## src/rtl/mips_pkg.sv

```systemverilog
// Shared definitions for the instruction-fetch slice: PC width, default
// reset vector, word-alignment mask and the fetch sequencer states.
package mips_pkg;

  localparam int PC_W = 32;

  localparam logic [PC_W-1:0] DEFAULT_RESET_PC = 32'h0000_0000;

  // Clears the byte-offset bits so every fetch address is word aligned.
  localparam logic [PC_W-1:0] WORD_MASK = ~32'h0000_0003;

  typedef enum logic [2:0] {
    IDLE  = 3'd0,
    FETCH = 3'd1,
    WAIT  = 3'd2,
    HOLD  = 3'd3,
    DROP  = 3'd4
  } fetch_state_t;

endpackage

```

## src/rtl/pc_next_sel.sv

```systemverilog
// Next fetch-PC selection: flush beats jump, jump beats taken branch,
// otherwise fall through to the sequential PC. Result is always word aligned.
module pc_next_sel
  import mips_pkg::*;
(
  input  logic            flush,
  input  logic [PC_W-1:0] flush_pc,
  input  logic            jump,
  input  logic [PC_W-1:0] jump_target,
  input  logic            pcsrc,
  input  logic [PC_W-1:0] branch_target,
  input  logic [PC_W-1:0] seq_pc,
  output logic [PC_W-1:0] next_pc
);

  logic [PC_W-1:0] raw_pc;

  // Priority mux over the redirect sources, then drop the byte offset.
  always_comb begin
    raw_pc = seq_pc;
    if (flush) begin
      raw_pc = flush_pc;
    end else if (jump) begin
      raw_pc = jump_target;
    end else if (pcsrc) begin
      raw_pc = branch_target;
    end
    next_pc = raw_pc & WORD_MASK;
  end

endmodule

```

## src/rtl/fetch_unit.sv

```systemverilog
// Instruction-fetch stage: owns the PC, issues one word fetch at a time over
// a req/ready + rvalid handshake, holds the returned instruction for the
// decoder until it is consumed, and applies redirects and flushes.
module fetch_unit
  import mips_pkg::*;
#(
  parameter logic [PC_W-1:0] RESET_PC = DEFAULT_RESET_PC,
  parameter int              CNT_W    = 32
) (
  input  logic             clk,
  input  logic             reset_n,
  output logic             imem_req,
  output logic [31:0]      imem_addr,
  input  logic             imem_ready,
  input  logic             imem_rvalid,
  input  logic [31:0]      imem_rdata,
  output logic [31:0]      instr,
  output logic [31:0]      instr_pc,
  output logic [31:0]      pc_plus4,
  output logic             instr_valid,
  input  logic             instr_ready,
  input  logic             pcsrc,
  input  logic             jump,
  input  logic [31:0]      branch_target,
  input  logic [31:0]      jump_target,
  input  logic             flush,
  input  logic [31:0]      flush_pc,
  output logic [CNT_W-1:0] fetch_count
);

  fetch_state_t    state;
  fetch_state_t    state_next;
  logic [PC_W-1:0] fetch_pc;
  logic [PC_W-1:0] sel_pc;
  logic            flush_act;
  logic            consume;
  logic            capture;
  logic            pc_load;

  // Flush has no effect before the first fetch has been started.
  assign flush_act = flush && (state != IDLE);
  // A consume only counts while an instruction is actually being held.
  assign consume   = (state == HOLD) && instr_valid && instr_ready;
  // A response is kept only if nothing aborted it in the same cycle.
  assign capture   = (state == WAIT) && imem_rvalid && !flush_act;
  assign pc_load   = flush_act || consume;

  assign imem_req  = (state == FETCH);
  assign imem_addr = fetch_pc;

  pc_next_sel u_pc_next_sel (
    .flush         (flush_act),
    .flush_pc      (flush_pc),
    .jump          (jump),
    .jump_target   (jump_target),
    .pcsrc         (pcsrc),
    .branch_target (branch_target),
    .seq_pc        (pc_plus4),
    .next_pc       (sel_pc)
  );

  // Sequencer next state; an accepted request is always outstanding, so an
  // acceptance coincident with a flush still has to be drained in DROP.
  always_comb begin
    state_next = state;
    case (state)
      IDLE: begin
        state_next = FETCH;
      end
      FETCH: begin
        if (imem_ready) begin
          state_next = flush_act ? DROP : WAIT;
        end
      end
      WAIT: begin
        if (flush_act) begin
          state_next = imem_rvalid ? FETCH : DROP;
        end else if (imem_rvalid) begin
          state_next = HOLD;
        end
      end
      HOLD: begin
        if (flush_act || consume) begin
          state_next = FETCH;
        end
      end
      DROP: begin
        if (imem_rvalid) begin
          state_next = FETCH;
        end
      end
      default: begin
        state_next = IDLE;
      end
    endcase
  end

  // State register.
  always_ff @(posedge clk or negedge reset_n) begin
    if (!reset_n) begin
      state <= IDLE;
    end else begin
      state <= state_next;
    end
  end

  // Fetch PC moves only on a flush or when the held instruction is consumed.
  always_ff @(posedge clk or negedge reset_n) begin
    if (!reset_n) begin
      fetch_pc <= RESET_PC;
    end else if (pc_load) begin
      fetch_pc <= sel_pc;
    end
  end

  // Instruction holding registers, loaded only from a kept response.
  always_ff @(posedge clk or negedge reset_n) begin
    if (!reset_n) begin
      instr    <= '0;
      instr_pc <= '0;
      pc_plus4 <= '0;
    end else if (capture) begin
      instr    <= imem_rdata;
      instr_pc <= fetch_pc;
      pc_plus4 <= fetch_pc + 32'd4;
    end
  end

  // Valid flag: raised on capture, dropped by consume or flush.
  always_ff @(posedge clk or negedge reset_n) begin
    if (!reset_n) begin
      instr_valid <= 1'b0;
    end else if (capture) begin
      instr_valid <= 1'b1;
    end else if (flush_act || consume) begin
      instr_valid <= 1'b0;
    end
  end

  // Delivered-instruction counter, free-running with wrap.
  always_ff @(posedge clk or negedge reset_n) begin
    if (!reset_n) begin
      fetch_count <= '0;
    end else if (capture) begin
      fetch_count <= fetch_count + CNT_W'(1);
    end
  end

endmodule

```

## config.mk

```make
export PLATFORM = ihp-sg13g2
export DESIGN_NAME = fetch_unit
export DESIGN_NICKNAME = d
export VERILOG_FILES = /design/src/rtl/mips_pkg.sv /design/src/rtl/pc_next_sel.sv /design/src/rtl/fetch_unit.sv
export SDC_FILE = /design/constraint.sdc
export NUM_CORES = 1
export LEC_CHECK = 0
export BUFFER_PORTS_ARGS = -buffer_cell sg13g2_buf_2
export CAP_MARGIN = 20
export CORE_MARGIN = 20
export CORE_UTILIZATION = 40
export CTS_BUF_LIST = sg13g2_buf_4 sg13g2_buf_8
export CTS_CLUSTER_DIAMETER = 30
export DETAILED_ROUTE_END_ITERATION = 12
export MAX_ROUTING_LAYER = Metal4
export PLACE_DENSITY = 0.63
export SLEW_MARGIN = 20
export SYNTH_ARGS = -nofsm -noshare
export SYNTH_HDL_FRONTEND = slang
export SYNTH_SLANG_ARGS = --single-unit
```

## constraint.sdc

```tcl
create_clock -name clk -period 1.9 [get_ports clk]
set_input_delay 0.19 -clock clk [delete_from_list [all_inputs] [get_ports clk]]
set_output_delay 0.19 -clock clk [all_outputs]
set_load 0.02 [all_outputs]
```

==> results by group, run 1 <==
Status
  – Outcome: complete, but fails checks
  – Violated checks: max-fanout violations

Die
  – Starting density of the core: 41.4%
  – # rows: 48
  – Well-tap cell count: 0
  – Die width: 227 µm
  – Core area: 0.0340 mm²
  – Die Footprint: 0.0517 mm²
  – Die Height: 227 µm
  – I/O pin count: 298

Finish
  – P&R area growth vs syn: 28.3%
  – Proportion of layout cells with a drive suffix above 1: 30.8%
  – Final nets: 1273
  – Fin util: 53.1%
  – FILL cells: 1923
  – Finished Cell Area: 0.0180 mm²
  – Diode count: 0

CTS
  – Post-CTS Hold Fix Bufs: 0
  – H-tree levels: 5
  – Clock transition at the registers of the reported paths: 0.03 ns
  – Total setup buffers inserted after CTS: 0
  – CTS buffer count: 49
  – Clock Sinks: 158
  – CTS tree: done
  – PostCTS Resize Cnt: 0
  – Worst skew pair latency: 0.30 ns
  – Clock Tree Root: buf_8
  – Clock Path Buffers: 3

Worst setup path
  – CP bufs+invs: 1
  – Slowest Stage Delay on Critical Path: 0.37 ns
  – WP data required: 2.07 ns
  – Setup CP Type: reg -> reg
  – Slowest CP cell: nor3_2
  – Crit-path most repeated cell: nand4_1
  – Crit-path max FO: 8
  – Arrival time worst endpoint: 1.74 ns
  – Critical path cell sequence: nand4_1 > nor3_2 > buf_8 > nand4_1 > xor2_1 > o21ai_1
  – Cell family with most CP delay: simple AND/OR/NAND/NOR gates
  – Crit end category: flop
  – Setup crit start kind: flop

Global routing
  – Initial antenna violation count: 0
  – Largest net degree at the start of global routing: 17
  – Number of global-route vias before repair: 6814
  – Grt total ovfl: 0
  – First-pass GRT wire length: 50.2 mm
  – Gr usage total: 11.9%

STA
  – Max-fanout violation count: 1
  – Setup TNS: 0 ns
  – Final worst slack: 0.323 ns
  – Final hold viol count: 0
  – Ratio of final minimum period to clock period: 83.0%
  – Finish-stage setup viols: 0
  – Max_slew headroom: 85.1%
  – Slew @ Worst Pin: 0.372 ns
  – Clock Skew: 0.00368 ns
  – Unrepaired setup endpoints after global routing: no
  – Slew Limit Fails: 0
  – Fin crit period: 1.58 ns
  – Fmax: 634 MHz

Place
  – GPL Wtd Cong: 0.731
  – DP Worst Slack: 0.316 ns
  – Post-DP HPWL: 28.0 mm
  – Placed inst area: 0.0169 mm²
  – IO buf count: 285

Synth
  – Predominant post-synthesis flop cell: dfrbpq_1
  – Post-Synthesis Cell Area: 0.0140 mm²
  – XOR/XNOR Fraction of Synth Area: 6.30%
  – Syn avg cell area: 18.4 µm²
  – Top cells by count, synth: 158 x dfrbpq_1, 91 x a21oi_1, 77 x nand2_1
  – Area leader, netlist: dfrbpq_1
  – Top-count cell post-synth: dfrbpq_1
  – Main combinational cell family by area after synthesis: simple AND/OR/NAND/NOR gates
  – Ys Warns: 1
  – Synth unique cells: 31
  – Number of synthesized register bits: 158
  – Sequential area share after synthesis: 55.1%
  – Synth top area share: 55.1%
  – Simple-Gate Fraction of Synth Area: 16.0%
  – Complex-gate fraction of the synthesized area: 10.2%
  – Synth Instances: 762
  – Largest cells by area after synthesis: dfrbpq_1 55%, mux2_1 8.1%, a21oi_1 5.9%
  – Multiplexer area fraction after synthesis: 8.14%

Pwr
  – Total power draw: 13200 µW
  – Pwr dens: 734 mW/mm²
  – Leak: 1.11 µW
  – Worst-case vdd ir drop: 30.3 mV

Min path
  – Hold crit path type: in -> reg

Drt
  – Via count: 6440
  – WL per Instance: 30.2 µm
  – Drt pass-1 iters: 4
  – DR iter-0 viols: 270
  – Via density: 5.66
  – Post-route DRC: 0
  – Final WL: 34.4 mm
  – Post-DRT Antenna Nets: 0

Job
  – Total of max-cap violations: 0
report_power, final:
part	switching [µW]	total, µW	internal (µW)
Sequential	696	6870	6180
Clock	1000	2890	1890
Combinational	1880	3460	1580
kinds of logic after synthesis:
| logic type | after synthesis |
|---|---|
| buffers and inverters | 68 |
| and+or+nand+nor | 254 |
| DFF | 158 |
| AOI/OAI and AO/OA | 157 |
| other | 1 |
| muxes | 63 |
| xor gates and xnor gates | 61 |
worst reg2reg max path, delay by kind of cell, from the launching register on:
kind | cells | stage delay [ns]
compound gates | 1 | 0.09
xor+xnor | 1 | 0.13
buf+inv | 1 | 0.18
flops | 1 | 0.25
simple gates | 3 | 0.79
worst paths after layout:
kind                                  from         endpoint  slack, ns  cells past startpoint
max in group asynchronous          reset_n    imem_addr[11]       1.15                      4
setup reg to reg              imem_addr[5]     pc_plus4[25]       0.32                      6
hold / removal                       flush         state[1]       0.06                      2
min in group asynchronous          reset_n        instr[11]       0.15                      1
hold reg to reg            fetch_count[31]  fetch_count[31]       0.29                      1
setup / recovery              imem_addr[5]     pc_plus4[25]       0.32                      6
area by class of cell:
| cell class | count | area [µm²] | area share (%) |
|---|---|---|---|
| multi-input cells | 535 | 5700 | 31.6 |
| clock buffers | 49 | 1160 | 6.41 |
| repair buffers | 385 | 3360 | 18.7 |
| clock inverters | 2 | 10.9 | 0.0604 |
| flip-flops and latches | 158 | 7740 | 43.0 |
| inverters | 2 | 10.9 | 0.0604 |
| tie cells | 6 | 43.5 | 0.242 |
per-stage QoR:
step | hold slack [ns] | cells
after detailed placement | 0.279 | 1086
after CTS | 0.0406 | 1137
after global placement | 0.276 | 1086
final | 0.0571 | 1137
after floorplan | 0.251 | 767
after global routing | 0.0373 | 1137
cell usage in the layout (no fill, tap or decap), types with 31 or more instances in the layout:
| cell | netlist | layout |
|---|---|---|
| nor2_1 | 38 | 38 |
| buf_1 | 58 | 87 |
| a21oi_1 | 91 | 91 |
| mux2_1 | 63 | 63 |
| dfrbpq_1 | 158 | 158 |
| o21ai_1 | 65 | 65 |
| nand2_1 | 77 | 77 |
| xnor2_1 | 31 | 31 |
| buf_2 | 2 | 296 |
| nor2b_1 | 64 | 64 |
| buf_8 | 4 | 51 |
sequential cells by signal, summed over array words and instances (netlist names):
name         cells
fetch_count     32
instr_pc        30
instr_valid      1
pc_plus4        30
state            3
imem_addr       30
instr           32
per-layer routing:
metal	wire length, µm	share of wire, %	GRT usage, %
Metal2	17400	51	20.2
Metal4	381	1.1	0
Metal5	0	0	-
Metal3	16600	48	14.7
(Power assumes the default switching activity.)
==> inputs of run 2 (changes only) <==
--- a/config.mk
+++ b/config.mk
@@ -5,6 +5,7 @@
 export SDC_FILE = /design/constraint.sdc
 export NUM_CORES = 1
 export LEC_CHECK = 0
+export ABC_AREA = 1
 export BUFFER_PORTS_ARGS = -buffer_cell sg13g2_buf_2
 export CAP_MARGIN = 20
 export CORE_MARGIN = 20
@@ -13,7 +14,7 @@
 export CTS_CLUSTER_DIAMETER = 30
 export DETAILED_ROUTE_END_ITERATION = 12
 export MAX_ROUTING_LAYER = Metal4
-export PLACE_DENSITY = 0.63
+export PLACE_DENSITY = 0.66
 export SLEW_MARGIN = 20
 export SYNTH_ARGS = -nofsm -noshare
 export SYNTH_HDL_FRONTEND = slang
==> constraint.sdc (replaced) <==
create_clock -name clk -period 1.3 [get_ports clk]
set_input_delay 0.13 -clock clk [delete_from_list [all_inputs] [get_ports clk]]
set_output_delay 0.13 -clock clk [all_outputs]
set_load 0.02 [all_outputs]
==> run 2 against run 1 <==
  * The run ends with max-fanout violations, negative setup slack unresolved
  * Combinational power grew 67%
  * Flip-flop and latch count is the same
  * Final cell count grew 18%
  * Critical endpoint is now fetch_count[30]
  * Largest cell class unchanged
  * Largest power group unchanged
==> results by group, run 2 <==
Place
  – DP Cell Count: 1222
  – Placed inst area: 0.0176 mm²
  – Post-DP HPWL: 29.8 mm
  – GPL Wtd Cong: 0.737
  – IO buf count: 285

Synth
  – Top-count cell post-synth: dfrbpq_1
  – Ys Warns: 1
  – Post-Synthesis Cell Area: 0.0138 mm²
  – Number of synthesized register bits: 158
  – Top cells by count, synth: 158 x dfrbpq_1, 123 x nand2_1, 66 x inv_1
  – Syn avg cell area: 17.4 µm²
  – Predominant post-synthesis flop cell: dfrbpq_1
  – Sequential area share after synthesis: 56.2%
  – Area leader, netlist: dfrbpq_1
  – Largest cells by area after synthesis: dfrbpq_1 56%, mux2_1 7.5%, nand2_1 6.5%
  – Synth unique cells: 29
  – Synth top area share: 56.2%
  – Synth Instances: 791

Finish
  – Most common cell after layout, fill and taps aside: buf_2
  – Largest registers: fetch_count x32, instr x32
  – Most frequent cells in the layout: 322 x buf_2, 153 x buf_1, 148 x dfrbpq_1
  – Fin cells: 1340
  – Fin util: 60.8%
  – P&R area growth vs syn: 48.5%
  – Finished Cell Area: 0.0205 mm²
  – Diode count: 0
  – Final nets: 1472
  – Proportion of layout cells with a drive suffix above 1: 36.9%

CTS
  – Worst skew pair latency: 0.30 ns
  – CTS tree: done
  – Clock Tree Root: buf_8
  – H-tree levels: 5
  – Clock transition at the registers of the reported paths: 0.03 ns
  – Clock Sinks: 158
  – CTS buffer count: 49
  – Clock Path Buffers: 3

STA
  – Clock Skew: 0.00578 ns
  – Fmax: 470 MHz
  – Hold WS: 0.0247 ns
  – Unrepaired setup endpoints after global routing: yes
  – Ratio of final minimum period to clock period: 164%
  – Finish-stage setup viols: 48
  – Final hold viol count: 0
  – Max-fanout violation count: 1
  – Fin crit period: 2.13 ns
  – Final worst slack: -0.827 ns
  – Max_slew headroom: 89.2%
  – Slew @ Worst Pin: 0.272 ns
  – Slew Limit Fails: 0

Worst setup path
  – Setup crit start kind: flop
  – Reg2Reg Setup Slack: -0.83 ns
  – WP data required: 1.48 ns
  – Crit end category: flop
  – Crit-path max FO: 2
  – Arrival time worst endpoint: 2.31 ns
  – Setup CP Type: reg -> reg

Drt
  – WL per Instance: 28.7 µm
  – Final WL: 38.5 mm
  – Post-DRT Antenna Nets: 0
  – Via density: 5.41
  – Drt pass-1 iters: 4
  – Post-route DRC: 0
  – DR iter-0 viols: 297
  – Via count: 7245

Die
  – Starting density of the core: 41.0%
  – # rows: 48
  – Die Height: 226 µm
  – Die Footprint: 0.0509 mm²
  – Core area: 0.0336 mm²
  – Well-tap cell count: 0
  – Die width: 226 µm
  – I/O pin count: 298

Pwr
  – Leak: 0.996 µW
  – Worst-case vdd ir drop: 38.6 mV
  – Pwr dens: 976 mW/mm²

Global routing
  – Initial antenna violation count: 0
  – Grt total ovfl: 0
  – Grt Metal2 use: 24.7%
  – Metal4 GRT Util: 0.637%
  – Gr busiest metal: Metal2
  – First-pass GRT wire length: 58.6 mm
  – Number of global-route vias before repair: 8064
  – Gr usage total: 14.0%
  – Largest net degree at the start of global routing: 17
  – Metal3 Track Usage GR: 16.2%

Status
  – Outcome: complete, but fails checks
  – Violated checks: max-fanout violations, negative setup slack

Job
  – Total of max-cap violations: 0

Min path
  – Hold crit path type: in -> reg
-- run 2: cell types whose count changed after synthesis, moves of 16 or more --
cell | previous run | this run
a21oi_1 | 91 | 51
nand3_1 | 17 | 50
inv_1 | 2 | 66
buf_1 | 58 | 42
nand2_1 | 77 | 123
nor2_1 | 38 | 54
nor2b_1 | 64 | 7
xor2_1 | 30 | 12
-- run 2: repair_timing --
item / 4_1_cts / 5_1_grt
setup endpoints to repair: 100 / 154
setup buffers: 120 / 15
endpoints found under the hold margin: 7 / 8
resized for setup: 122 / 33
gates cloned: 0 / 0
pin swaps: 12 / 15
hold buffers: 7 / 8
-- run 2: kinds of logic after synthesis --
| kind of cell | count (synthesis) | share of synthesized area [%] |
|---|---|---|
| compound gates | 127 | 8.61 |
| flops | 158 | 56.2 |
| simple gates | 295 | 18.1 |
| mux | 57 | 7.51 |
| other cells | 1 | 0.0527 |
| buf+inv | 113 | 5.31 |
| xor+xnor | 40 | 4.22 |
-- run 2: final cells by class --
cell class | instances | area [µm²]
Clock inverter | 6 | 32.7
Fill cell | 1738 | 13200
Timing Repair Buffer | 534 | 5620
Multi-Input combinational cell | 519 | 5450
Sequential cell | 158 | 7760
Tie cell | 6 | 43.5
Inverter | 68 | 390
Clock buffer | 49 | 1160
-- run 2: through the flow --
step / setup TNS (ns) / worst slack (ns) / power [µW]
after global routing: -29.01 / -1.02 / 20900
final: -19.82 / -0.827 / 20000
after CTS: -46.67 / -0.781 / 20000
after global placement: -37.81 / -0.729 / 15400
after floorplan: -17.19 / -0.969 / 12600
after detailed placement: -39.86 / -0.776 / 15400
-- run 2: worst max-delay path, cell delays in order, from the launching register on --
cell	delay, ns
dfrbpq_2	0.19
inv_4	0.03
nor3_2	0.11
nand2_2	0.07
nor2_2	0.07
nand2b_2	0.06
nor2_2	0.08
nand2_2	0.07
nor2b_2	0.08
nand2_2	0.07
nor2b_2	0.08
nand2_2	0.06
nor2b_2	0.07
nand2_2	0.07
nor2b_2	0.07
nand2_2	0.07
nor2_2	0.07
nand2_2	0.06
nor2b_2	0.06
nand2_2	0.07
nor2_2	0.07
nand2b_1	0.09
nor2b_2	0.07
nand3_1	0.09
buf_1	0.10
xnor2_1	0.09
-- run 2: path summary, 6_finish.rpt --
kind	start	end	cells after the start
min	imem_rdata[14]	instr[14]	2
min in group asynchronous	reset_n	imem_addr[31]	2
max	state[1]	fetch_count[30]	25
max reg2reg	state[1]	fetch_count[30]	25
max in group asynchronous	reset_n	imem_addr[25]	5
min reg2reg	fetch_count[31]	fetch_count[31]	1
-- run 2: metal layers --
metal	wire, µm	up-vias
Metal5	0	-
Metal1	-	3820
Metal3	17300	108
Metal2	20200	3317
Metal4	1010	0
-- run 2: report_power, final --
part / total, µW / internal, µW / switching [µW]
clock: 4260 / 2770 / 1490
combinational: 5780 / 2480 / 3300
sequential: 9910 / 9110 / 808
